==> src/rtl/div_sequencer.sv <==
// div_sequencer
// Iterative radix-2 restoring divider controller for DIV/DIVU on the EX-stage
// HI/LO path. It stalls the pipeline while working and presents the quotient
// (LO) and remainder (HI) behind a registered ready flag. A flush aborts any
// divide in progress without disturbing the last delivered result.

module div_sequencer #(
  parameter int WIDTH = 32
) (
  input  logic             clk,
  input  logic             rst,
  input  logic             start_i,
  input  logic             annul_i,
  input  logic             signed_i,
  input  logic [WIDTH-1:0] dividend_i,
  input  logic [WIDTH-1:0] divisor_i,
  output logic             stall_req_o,
  output logic             ready_o,
  output logic [WIDTH-1:0] quotient_o,
  output logic [WIDTH-1:0] remainder_o
);

  localparam int CW = (WIDTH > 1) ? $clog2(WIDTH) : 1;

  typedef enum logic [1:0] {
    IDLE   = 2'd0,
    BYZERO = 2'd1,
    RUN    = 2'd2,
    DONE   = 2'd3
  } state_t;

  state_t r_state;
  state_t w_stateNext;

  // Working registers: r_dvdQ starts as |dividend| and is shifted left one bit
  // per step, with each new quotient bit entering at the bottom. After WIDTH
  // steps it holds the unsigned quotient.
  logic [CW-1:0]    r_count;
  logic [WIDTH-1:0] r_dvdQ;
  logic [WIDTH-1:0] r_rem;
  logic [WIDTH-1:0] r_dvs;
  logic             r_negQ;
  logic             r_negR;
  logic             r_ready;
  logic [WIDTH-1:0] r_quot;
  logic [WIDTH-1:0] r_remOut;

  logic             w_dvdNeg;
  logic             w_dvsNeg;
  logic [WIDTH-1:0] w_dvdAbs;
  logic [WIDTH-1:0] w_dvsAbs;
  logic             w_accept;
  logic [WIDTH:0]   w_partial;
  logic             w_fits;
  logic [WIDTH-1:0] w_diff;
  logic [WIDTH-1:0] w_remStep;
  logic [WIDTH-1:0] w_quotStep;
  logic             w_lastStep;
  logic [WIDTH-1:0] w_quotFinal;
  logic [WIDTH-1:0] w_remFinal;

  // Operand magnitudes and sign flags. Negating the most negative value wraps
  // to itself, which is exactly the unsigned magnitude we need.
  assign w_dvdNeg = signed_i & dividend_i[WIDTH-1];
  assign w_dvsNeg = signed_i & divisor_i[WIDTH-1];
  assign w_dvdAbs = w_dvdNeg ? (-dividend_i) : dividend_i;
  assign w_dvsAbs = w_dvsNeg ? (-divisor_i) : divisor_i;
  assign w_accept = (r_state == IDLE) && start_i && !annul_i;

  // One restoring step. The partial remainder keeps an extra top bit because
  // an unsigned divisor may use every bit, so 2*rem+1 can exceed WIDTH bits.
  // When the divisor fits, the difference is below the divisor and thus
  // always representable in WIDTH bits.
  assign w_partial  = {r_rem, r_dvdQ[WIDTH-1]};
  assign w_fits     = (w_partial >= {1'b0, r_dvs});
  assign w_diff     = w_partial[WIDTH-1:0] - r_dvs;
  assign w_remStep  = w_fits ? w_diff : w_partial[WIDTH-1:0];
  assign w_quotStep = {r_dvdQ[WIDTH-2:0], w_fits};
  assign w_lastStep = (r_state == RUN) && (r_count == CW'(WIDTH - 1));

  // Sign fix-up applied to the final step's results before loading outputs.
  assign w_quotFinal = r_negQ ? (-w_quotStep) : w_quotStep;
  assign w_remFinal  = r_negR ? (-w_remStep) : w_remStep;

  // State register.
  always_ff @(posedge clk or posedge rst) begin
    if (rst) begin
      r_state <= IDLE;
    end else begin
      r_state <= w_stateNext;
    end
  end

  // Next-state selection and the combinational pipeline stall request.
  always_comb begin
    w_stateNext = r_state;
    stall_req_o = 1'b0;
    if (annul_i) begin
      w_stateNext = IDLE;
    end else begin
      case (r_state)
        IDLE: begin
          stall_req_o = start_i;
          if (start_i) begin
            w_stateNext = (divisor_i == '0) ? BYZERO : RUN;
          end
        end
        BYZERO: begin
          stall_req_o = 1'b1;
          w_stateNext = DONE;
        end
        RUN: begin
          stall_req_o = 1'b1;
          if (r_count == CW'(WIDTH - 1)) begin
            w_stateNext = DONE;
          end
        end
        DONE: begin
          if (!start_i) begin
            w_stateNext = IDLE;
          end
        end
        default: w_stateNext = IDLE;
      endcase
    end
  end

  // Iteration datapath: latch operands on acceptance, then step once per RUN cycle.
  always_ff @(posedge clk or posedge rst) begin
    if (rst) begin
      r_count <= '0;
      r_dvdQ  <= '0;
      r_rem   <= '0;
      r_dvs   <= '0;
      r_negQ  <= 1'b0;
      r_negR  <= 1'b0;
    end else if (w_accept && (divisor_i != '0)) begin
      r_count <= '0;
      r_dvdQ  <= w_dvdAbs;
      r_rem   <= '0;
      r_dvs   <= w_dvsAbs;
      r_negQ  <= w_dvdNeg ^ w_dvsNeg;
      r_negR  <= w_dvdNeg;
    end else if ((r_state == RUN) && !annul_i) begin
      r_count <= r_count + 1'b1;
      r_dvdQ  <= w_quotStep;
      r_rem   <= w_remStep;
    end
  end

  // Result registers and ready flag; a flush drops ready but keeps the old result.
  always_ff @(posedge clk or posedge rst) begin
    if (rst) begin
      r_ready  <= 1'b0;
      r_quot   <= '0;
      r_remOut <= '0;
    end else if (annul_i) begin
      r_ready <= 1'b0;
    end else if (r_state == BYZERO) begin
      r_ready  <= 1'b1;
      r_quot   <= '0;
      r_remOut <= '0;
    end else if (w_lastStep) begin
      r_ready  <= 1'b1;
      r_quot   <= w_quotFinal;
      r_remOut <= w_remFinal;
    end else if ((r_state == DONE) && !start_i) begin
      r_ready <= 1'b0;
    end
  end

  assign ready_o     = r_ready;
  assign quotient_o  = r_quot;
  assign remainder_o = r_remOut;

endmodule

==> config.mk <==
export PLATFORM = ihp-sg13g2
export DESIGN_NAME = div_sequencer
export DESIGN_NICKNAME = d
export VERILOG_FILES = /design/src/rtl/div_sequencer.sv
export SDC_FILE = /design/constraint.sdc
export NUM_CORES = 1
export LEC_CHECK = 0
export BUFFER_PORTS_ARGS = -buffer_cell sg13g2_buf_2
export CORE_MARGIN = 20
export CORE_UTILIZATION = 35
export DETAILED_ROUTE_END_ITERATION = 8
export PLACE_DENSITY_LB_ADDON = 0.05
export SLEW_MARGIN = 20
export SYNTH_ARGS = -nofsm -noshare
export SYNTH_HDL_FRONTEND = slang
export SYNTH_SLANG_ARGS = --single-unit
export TNS_END_PERCENT = 1
==> constraint.sdc <==
create_clock -name clk -period 3.7 [get_ports clk]
set_clock_uncertainty 0.1 [all_clocks]
set_input_delay 0.37 -clock clk [delete_from_list [all_inputs] [get_ports clk]]
set_output_delay 0.37 -clock clk [all_outputs]
set_load 0.01 [all_outputs]
==> impl_metrics.csv, run 1 <==
group,metric,value,unit
run_status,status,"finished, violations left",
run_status,violations,"fanout limit",
detailed_routing,routedWlPerCell,30.4,um
hold_path,hp-class,"in -> reg",
critical_path,start_kind,"register",
place,io_buffer_count,134,
grt,grt_use_total,0.0822,
place,placed_cell_area,0.0244,mm^2
cells_and_area,antenna-diode-count,0,
sta,slew_violations,0,
clock_tree,path_clk_slew,0.04,ns
logic_synthesis,syn_avg_cell_area,13.8,um^2
sta,worstMarginPinSlew,0.712,ns
floorplanning,initial_core_util,0.359,
cells_and_area,final_core_util,0.385,
logic_synthesis,synth_seq_cells,170,
logic_synthesis,synth_top_cells_by_count,"o21ai_1 (229), nand2_1 (227), dfrbpq_1 (170), xnor2_1 (127), buf_1 (106)",
clock_tree,cts_sinks,170,
floorplanning,die-height,303,um
floorplanning,n_tap_cell,0,
sta,slew_headroom,0.716,
sta,whs,0.0829,ns
logic_synthesis,ys.flop_type,"dfrbpq_1",
floorplanning,io_pins,135,
critical_path,criticalPathCategory,"reg -> reg",
logic_synthesis,synth_fp_nets,1824,
logic_synthesis,yosys_warnings,1,
grt,antenna_found_initial,0,
detailed_routing,drtIter0Drc,543,
cells_and_area,nets,1965,
sta,grt_setup_unrepaired,"false",
detailed_routing,remaining_drc_errors,0,
clock_tree,root_buffer,"buf_8",
detailed_routing,vias,12162,
critical_path,crit_arrival,3.50,ns
floorplanning,die_x,303,um
power_and_ir_drop,ir_worst_vdd,4440,uV
logic_synthesis,ys_top_cells_by_area,"dfrbpq_1 (34%), o21ai_1 (8.6%), xnor2_1 (7.6%)",
clock_tree,cts_buffers,49,
sta,drv_fanout,1,
grt,grt-ovfl-total,0,
power_and_ir_drop,power,6.12,mW
place,hpwl,47.0,mm
logic_synthesis,synth_top_area_cell,"dfrbpq_1",
cells_and_area,fin_area,0.0260,mm^2
grt,grt_pass1_vias,12375,
logic_synthesis,yosys.cell_count.top_type,"o21ai_1",
critical_path,max_stage_delay,0.26,ns
clock_tree,cts_tree,"done",
critical_path,end_kind,"register",
detailed_routing,finalWirelength,57.8,mm
floorplanning,core_area,0.0676,mm^2
critical_path,crit_chain,"buf_1 > nand3b_1 > nor2_2 > nor4_1 > or4_1 > and3_1 > a221oi_1 > buf_8 > buf_2 > buf_1 > nand2b_1 > mux2_1 > xnor2_1 > nand3b_1 > buf_4 > nor3_2 > buf_8 > nand3_1 > mux2_1 > nand3_1",
sta,fin_crit_sh,0.903,
critical_path,worst_ep_required_time,3.86,ns
cells_and_area,area_delta_synth_final,7.24,%
detailed_routing,postRouteAntennaNets,0,
logic_synthesis,synth.top_cell.area_share,0.343,
logic_synthesis,syn_inst,1755,
sta,report.final.hold_viol_count,0,
cells_and_area,stdcell_count,1904,
critical_path,cp_max_fo,8,
power_and_ir_drop,powerDensity,235,mW/mm^2
sta,setup_viol,0,
detailed_routing,firstDrtPassIters,5,
clock_tree,cts_max_level,5,
clock_tree,cts_buffer_depth,3,
floorplanning,rows,68,
critical_path,cpMaxStageDelayCell,"dfrbpq_1",
sta,fin_crit,3.34,ns
sta,tns,0,ns
place,dp_slack,0.183,ns
floorplanning,die_area,0.0919,mm^2
power_and_ir_drop,leakage,2700,nW
grt,grt_max_degree,17,
place,gp_congestion,0.530,
place,numPlacedInstances,1844,
detailed_routing,via_per_inst,6.39,
logic_synthesis,yosysSeqAreaShare,0.343,
logic_synthesis,synth_area,0.0242,mm^2
cells_and_area,fillers,4446,
grt,grt_pass1_wl,88.5,mm
sta,fmax,299,MHz
sta,timing.final.ws_setup,0.361,ns
cells_and_area,drive_gt1_frac,0.123,
logic_synthesis,ys_types,39,
clock_tree,clock_latency,0.38,ns
run,maxCapViolCount,0,
## registers in the layout, summed over array words and instances (netlist names)
| register | count |
|---|---|
| ready_o | 1 |
| r_state | 2 |
| r_dvs | 32 |
| r_negR | 1 |
| remainder_o | 32 |
| r_count | 5 |
| r_dvdQ | 32 |
| r_rem | 32 |
| r_negQ | 1 |
| quotient_o | 32 |
## critical path, delay by kind of cell (launching register included)
kind | cells | cell delay [ns]
muxes | 2 | 0.29
and+or+nand+nor | 10 | 1.31
buffers and inverters | 6 | 0.80
AOI/OAI and AO/OA | 1 | 0.23
xor gates and xnor gates | 1 | 0.21
DFF | 1 | 0.26
## layout make-up
class | count | area, um^2 | area share
Multi-Input combinational cell | 1277 | 13000 | 0.502
Clock buffer | 49 | 1500 | 0.0578
Inverter | 92 | 513 | 0.0197
Timing Repair Buffer | 306 | 2560 | 0.0983
Sequential cell | 170 | 8330 | 0.320
Clock inverter | 10 | 54.4 | 0.00209
## worst paths after layout
kind	start	endpoint	slack [ns]	cells past startpoint
max	r_rem[7]	remainder_o[29]	0.36	20
min	annul_i	ready_o	0.08	2
max reg2reg	r_rem[7]	remainder_o[29]	0.36	20
min reg2reg	remainder_o[15]	remainder_o[15]	0.18	2
max in group asynchronous	rst	quotient_o[20]	2.23	6
min in group asynchronous	rst	r_rem[7]	0.30	2
## cells in the final DEF, fill, tap and decap left out, types with 4 or more instances in the layout
cell,count
xor2_1,60
buf_16,16
a21o_1,18
buf_8,36
nand3b_1,9
nor2_2,4
mux2_1,12
a221oi_1,26
nor2_1,99
nand4_1,25
o21ai_1,229
nor3_2,5
nand2_1,227
nor3_1,40
or4_1,16
xnor2_1,127
dfrbpq_1,170
nand2_2,4
buf_4,4
and4_1,17
inv_1,97
nand2b_1,45
nand3_1,66
nor4_1,32
a21oi_1,58
and2_1,18
nor4_2,12
and3_1,13
or3_1,11
nor2b_1,35
buf_1,157
nand2b_2,4
or2_1,19
inv_2,4
buf_2,142
a22oi_1,43
## layer usage
| layer | GRT usage | routed length [um] |
|---|---|---|
| Metal2 | 0.203 | 31100 |
| Metal3 | 0.132 | 25700 |
| Metal4 | 0.000138 | 1040 |
| Metal5 | 0 | 11 |
## what timing repair did
item,CTS,global route
hold buffers,0,0
setup buffers,0,1
gates resized for setup,0,0
endpoints found under the setup margin,0,3
endpoints found under the hold margin,0,0
## kinds of logic (layout without fill, tap and decap cells)
family                    Yosys count  after routing  synth area share
xor gates and xnor gates          187            187             0.112
buffers and inverters             308            457             0.119
and+or+nand+nor                   702            702             0.264
AOI/OAI and AO/OA                 376            376             0.153
muxes                              12             12           0.00898
DFF                               170            170             0.343
## power by group
group,switching (mW),internal [mW]
sequential,0.171,2.76
combinational,0.735,0.496
clock,0.665,1.29
total,1.57,4.54
(Power assumes the default switching activity.)
==> run 2: changes to the inputs <==
Clock period 3.7 ns to 3.15 ns, I/O delays scaled along.
==> run 2 against run 1 <==
  * The flow still finishes with violations (fanout limit)
  * Critical path depth rose by 1
  * Global-route usage rose by 0.34 points
  * Non-clock buffer count grew 172
  * Combinational power up 34%
  * Routed wire length up 4.9%
  * Via count grew 4.8%
  * Die area did not move
  * Clock power is 18% higher
  * Highest routed layer unchanged
==> impl_metrics.csv, run 2 (synthesized netlist as in run 1, its figures left out) <==
group,metric,value,unit
critical_path,r2r-end,"remainder_o[29]",
floorplanning,initial_core_util,0.359,
clock_tree,cts_buffers,49,
grt,grt_use_total,0.0855,
detailed_routing,remaining_drc_errors,0,
sta,fin_crit,3.01,ns
floorplanning,die_x,303,um
power_and_ir_drop,leakage,2620,nW
critical_path,path_buf_inv,8,
critical_path,worst_ep_required_time,3.31,ns
sta,setup_viol,0,
place,hpwl,49.1,mm
cells_and_area,final_core_util,0.408,
detailed_routing,drtIter0Drc,493,
detailed_routing,via_per_inst,6.14,
cells_and_area,mostFrequentLayoutCells,"buf_1 (300), o21ai_1 (229), nand2_1 (227)",
critical_path,reg2reg_from,"r_rem[20]",
place,numPlacedInstances,1987,
cells_and_area,stdcell_count,2076,
cells_and_area,layout_commonest_cell,"buf_1",
cells_and_area,fillers,4412,
hold_path,hp-class,"in -> reg",
clock_tree,cts_max_level,5,
floorplanning,rows,68,
floorplanning,io_pins,135,
hold_path,holdPathStages,3,
place,gp_congestion,0.536,
floorplanning,n_tap_cell,0,
run,maxCapViolCount,0,
place,dp_slack,-0.0630,ns
grt,antenna_found_initial,0,
sta,timing.final.ws_setup,0.138,ns
critical_path,crit_arrival,3.18,ns
critical_path,cpMaxStageDelayCell,"a221oi_1",
detailed_routing,finalWirelength,60.7,mm
clock_tree,cts_sinks,170,
sta,tns,0,ns
critical_path,path_delay_family,"buffers and inverters",
grt,grt_pass1_vias,13115,
power_and_ir_drop,ir_worst_vdd,13500,uV
grt,grt_pass1_wl,91.9,mm
hold_path,whs_endpoint,"r_dvs[5]",
grt,grt-ovfl-total,0,
sta,report.final.hold_viol_count,0,
sta,slew_headroom,0.631,
detailed_routing,firstDrtPassIters,5,
detailed_routing,vias,12744,
sta,fin_crit_sh,0.956,
critical_path,worst_r2r_path_depth,21,
clock_tree,root_buffer,"buf_8",
cells_and_area,drive_gt1_frac,0.140,
critical_path,cp_max_fo,7,
place,placed_cell_area,0.0255,mm^2
floorplanning,die_area,0.0919,mm^2
grt,grt_max_degree,17,
run_status,status,"finished, violations left",
critical_path,end_kind,"register",
sta,drv_fanout,1,
sta,grt_setup_unrepaired,"true",
place,io_buffer_count,134,
run_status,violations,"fanout limit",
detailed_routing,postRouteAntennaNets,0,
critical_path,crit_chain,"buf_4 > nor2b_1 > a21o_1 > a221oi_1 > inv_1 > a221oi_1 > a221oi_1 > buf_2 > buf_16 > buf_16 > mux2_1 > nor4_2 > and3_2 > nand3_1 > buf_4 > nor3_2 > buf_8 > nand3_1 > buf_2 > mux2_1 > nand3_1",
cells_and_area,fin_area,0.0276,mm^2
sta,slew_violations,0,
cells_and_area,nets,2137,
critical_path,cp.depth,21,
sta,whs,0.0670,ns
cells_and_area,area_delta_synth_final,13.7,%
sta,worstMarginPinSlew,0.926,ns
power_and_ir_drop,powerDensity,267,mW/mm^2
clock_tree,clock_latency,0.39,ns
cells_and_area,antenna-diode-count,0,
clock_tree,cts_tree,"done",
clock_tree,cts_buffer_depth,3,
detailed_routing,routedWlPerCell,29.2,um
critical_path,criticalPathCategory,"reg -> reg",
sta,fmax,332,MHz
critical_path,start_kind,"register",
floorplanning,die-height,303,um
critical_path,max_stage_delay,0.27,ns
floorplanning,core_area,0.0676,mm^2
clock_tree,path_clk_slew,0.03,ns
critical_path,r2r_setup_slack,0.14,ns
hold_path,hold_path.startpoint,"divisor_i[5]",
power_and_ir_drop,power,7.37,mW
-- run 2: cell types whose count changed in the layout (fill, tap and decap cells not counted), moves of 2 or more --
cell	change
buf_1	+143
buf_16	+2
buf_2	+19
buf_4	+5
buf_8	+2
dfrbpq_1	-10
dfrbpq_2	+10
nor3_1	-4
nor3_2	+4
nor4_1	-7
nor4_2	+7
-- run 2: worst min-delay path, cell delays in order --
cell and delay [ns]:
buf_2 0.06, xnor2_1 0.09, o21ai_1 0.05
-- run 2: worst max path at each step --
| stage | from | endpoint | slack [ns] |
|---|---|---|---|
| after floorplan | r_dvs[6] | remainder_o[31] | 0.24 |
| after global placement | divisor_i[1] | r_dvs[0] | -0.004 |
| after detailed placement | divisor_i[1] | r_dvs[14] | -0.06 |
| after CTS | r_rem[4] | remainder_o[26] | 0.04 |
| after global routing | r_rem[13] | remainder_o[29] | -0.04 |
| final | r_rem[20] | remainder_o[29] | 0.14 |
-- run 2: report_power, final --
part | internal (mW) | total (mW) | switching [mW]
clock | 1.52 | 2.31 | 0.787
sequential | 3.24 | 3.41 | 0.175
combinational | 0.702 | 1.65 | 0.947
-- run 2: timing repair --
item                                   in CTS  in global routing
hold buffers                                1                  0
pin swaps                                   1                 34
gates resized for setup                     0                 34
endpoints found under the hold margin       1                  0
setup buffers                               2                 27
setup endpoints to repair                   7                 25
-- run 2: area by class of cell --
class	instances	area, um^2	area share
multi-input cells	1277	13200	0.477
repair buffers	478	3990	0.145
inverters	92	515	0.0187
clock inverters	10	54.4	0.00197
flip-flops and latches	170	8350	0.303
clock buffers	49	1500	0.0545
-- run 2: routing by layer --
layer | share of wire | vias up | global-route usage | routed length (um)
Metal5 | 0.00033 | - | 0 | 20
Metal4 | 0.013 | 4 | 0.000692 | 777
Metal3 | 0.45 | 172 | 0.140 | 27100
Metal2 | 0.54 | 5900 | 0.208 | 32800
Metal1 | - | 6668 | - | -
==> run 3: changes to the inputs <==
--- a/config.mk
+++ b/config.mk
@@ -10,5 +10,7 @@
 export CORE_UTILIZATION = 35
 export DETAILED_ROUTE_END_ITERATION = 8
+export GPL_TIMING_DRIVEN = 0
 export PLACE_DENSITY_LB_ADDON = 0.05
+export RECOVER_POWER = 100
 export SLEW_MARGIN = 20
 export SYNTH_ARGS = -nofsm -noshare
==> constraint.sdc (replaced) <==
create_clock -name clk -period 3.15 [get_ports clk]
set_clock_uncertainty 0.1 [all_clocks]
set_input_delay 0.63 -clock clk [delete_from_list [all_inputs] [get_ports clk]]
set_output_delay 0.63 -clock clk [all_outputs]
set_load 0.01 [all_outputs]
==> run 3 against run 2 <==
  * The run ends with fanout limit, setup timing unresolved
  * Utilization rose by 3.5 points
  * Non-clock buffer count up 139
  * Cell count up 6.7%
  * First-iteration DRC count increased by 35%
  * Sequential share of layout area down 2.4 points
  * Critical endpoint unchanged
==> impl_metrics.csv, run 3 (synthesized netlist as in run 1, its figures left out) <==
group,metric,value,unit
critical_path,crit_arrival,3.37,ns
cells_and_area,area_delta_synth_final,23.6,%
detailed_routing,remaining_drc_errors,0,
run_status,status,"finished, violations left",
critical_path,worst_ep_required_time,3.31,ns
sta,slew_headroom,0.831,
detailed_routing,vias,13654,
grt,grt_pass1_vias,13823,
floorplanning,initial_core_util,0.359,
floorplanning,rows,68,
clock_tree,root_buffer,"buf_8",
sta,report.final.hold_viol_count,0,
grt,grt_use_total,0.0986,
grt,grt_pass1_wl,103,mm
clock_tree,clock_latency,0.39,ns
clock_tree,cts_max_level,5,
clock_tree,cts_tree,"done",
hold_path,hp-class,"reg -> reg",
sta,drv_fanout,1,
floorplanning,core_area,0.0676,mm^2
detailed_routing,via_per_inst,6.16,
clock_tree,cts_buffer_depth,3,
sta,setup_viol,12,
grt,grt-ovfl-total,0,
detailed_routing,routed-wl-metal4,2.51,mm
sta,timing.final.ws_setup,-0.0627,ns
power_and_ir_drop,power,7.57,mW
place,io_buffer_count,122,
run,maxCapViolCount,0,
sta,whs,0.179,ns
critical_path,start_kind,"register",
place,hpwl,54.5,mm
detailed_routing,wl_metal2,35.8,mm
power_and_ir_drop,leakage,2520,nW
cells_and_area,fillers,4298,
place,gp_congestion,0.528,
place,numPlacedInstances,1985,
sta,fin_crit,3.21,ns
sta,worstMarginPinSlew,0.424,ns
cells_and_area,drive_gt1_frac,0.150,
sta,fmax,311,MHz
power_and_ir_drop,powerDensity,253,mW/mm^2
sta,slew_violations,0,
cells_and_area,fin_area,0.0300,mm^2
clock_tree,path_clk_slew,0.03,ns
sta,fin_crit_sh,1.02,
critical_path,reg2reg_from,"r_rem[20]",
detailed_routing,firstDrtPassIters,4,
critical_path,end_kind,"register",
floorplanning,die-height,303,um
cells_and_area,final_core_util,0.443,
hold_path,hold_path.startpoint,"quotient_o[20]",
grt,antenna_found_initial,0,
sta,grt_setup_unrepaired,"true",
floorplanning,die_x,303,um
place,placed_cell_area,0.0261,mm^2
power_and_ir_drop,ir_worst_vdd,5160,uV
cells_and_area,stdcell_count,2215,
cells_and_area,mostFrequentLayoutCells,"buf_1 (414), o21ai_1 (229), nand2_1 (222)",
floorplanning,die_area,0.0919,mm^2
detailed_routing,routedWlPerCell,31.6,um
critical_path,crit_start,"r_rem[20]",
grt,grt_max_degree,17,
cells_and_area,antenna-diode-count,0,
floorplanning,io_pins,135,
critical_path,cp_max_fo,8,
clock_tree,cts_buffers,49,
floorplanning,n_tap_cell,0,
detailed_routing,postRouteAntennaNets,0,
detailed_routing,finalWirelength,70.1,mm
detailed_routing,route.metal3.wl,31.7,mm
cells_and_area,layout_commonest_cell,"buf_1",
critical_path,criticalPathCategory,"reg -> reg",
cells_and_area,nets,2276,
run_status,violations,"fanout limit, setup timing",
clock_tree,cts_sinks,170,
detailed_routing,drtIter0Drc,668,
[run 3: changes by cell type in the layout (fill, tap and decap cells not counted), moves of 3 or more]
| cell | before | now |
|---|---|---|
| nand2_1 | 227 | 222 |
| nand2_2 | 4 | 9 |
| nor2b_1 | 34 | 28 |
| buf_4 | 9 | 42 |
| nor3_1 | 36 | 33 |
| nor2b_2 | 2 | 8 |
| nor3_2 | 9 | 12 |
| buf_1 | 300 | 414 |
| buf_2 | 161 | 102 |
| buf_16 | 18 | 34 |
| buf_8 | 38 | 74 |
[run 3: final cells by class]
class	count	area (um^2)	share of cell area
multi-input combinational	1277	13200	0.441
sequential	170	8340	0.278
clock inverter	10	54.4	0.00182
clock buffer	49	1500	0.0502
buffer	201	2360	0.0788
inverter	92	517	0.0173
timing repair buffer	416	3960	0.132
[run 3: final timing paths]
path	end	slack (ns)	cells after the start
max	remainder_o[29]	-0.06	22
min	quotient_o[20]	0.18	2
max reg2reg	remainder_o[29]	-0.06	22
min reg2reg	quotient_o[20]	0.18	2
max in group asynchronous	quotient_o[6]	1.28	7
min in group asynchronous	r_rem[30]	0.78	4
[run 3: what timing repair did]
action | CTS | global route
hold buffers | 0 | 0
endpoints found under the setup margin | 160 | 142
endpoints found under the hold margin | 0 | 0
setup buffers | 161 | 52
resized for setup | 98 | 89
pin swaps | 57 | 72
[run 3: worst max-delay path, cell delays in order, from the launching register on]
cell and delay [ns]:
dfrbpq_1 0.17, buf_2 0.12, xor2_1 0.16, nor4_2 0.17, nand4_1 0.13, or4_1 0.24
and3_2 0.14, a221oi_1 0.27, buf_8 0.16, buf_16 0.07, buf_16 0.07, buf_16 0.07
buf_16 0.07, buf_16 0.07, buf_16 0.06, mux2_1 0.16, nor4_2 0.18, nand2_2 0.10
nor3_2 0.11, buf_8 0.11, nand3_1 0.14, mux2_1 0.17, nand3_1 0.05
[run 3: stage by stage]
step	TNS, ns	setup WS, ns
after floorplan	-1.56	-0.0683
after global placement	-83.91	-0.654
after detailed placement	-135.84	-1.46
after CTS	-1.28	-0.0928
after global routing	-10.57	-0.234
final	-0.384	-0.0627
[run 3: per-layer routing]
layer,GRT usage,vias to the layer above,share of wire
Metal5,0,-,0.00027
Metal4,0.00319,2,0.036
Metal3,0.162,348,0.45
Metal2,0.237,6358,0.51
Metal1,-,6946,-
[run 3: power breakdown]
part           switching, mW  internal [mW]
Combinational           1.11          0.842
Sequential            0.0741           3.24
Clock                  0.784           1.52
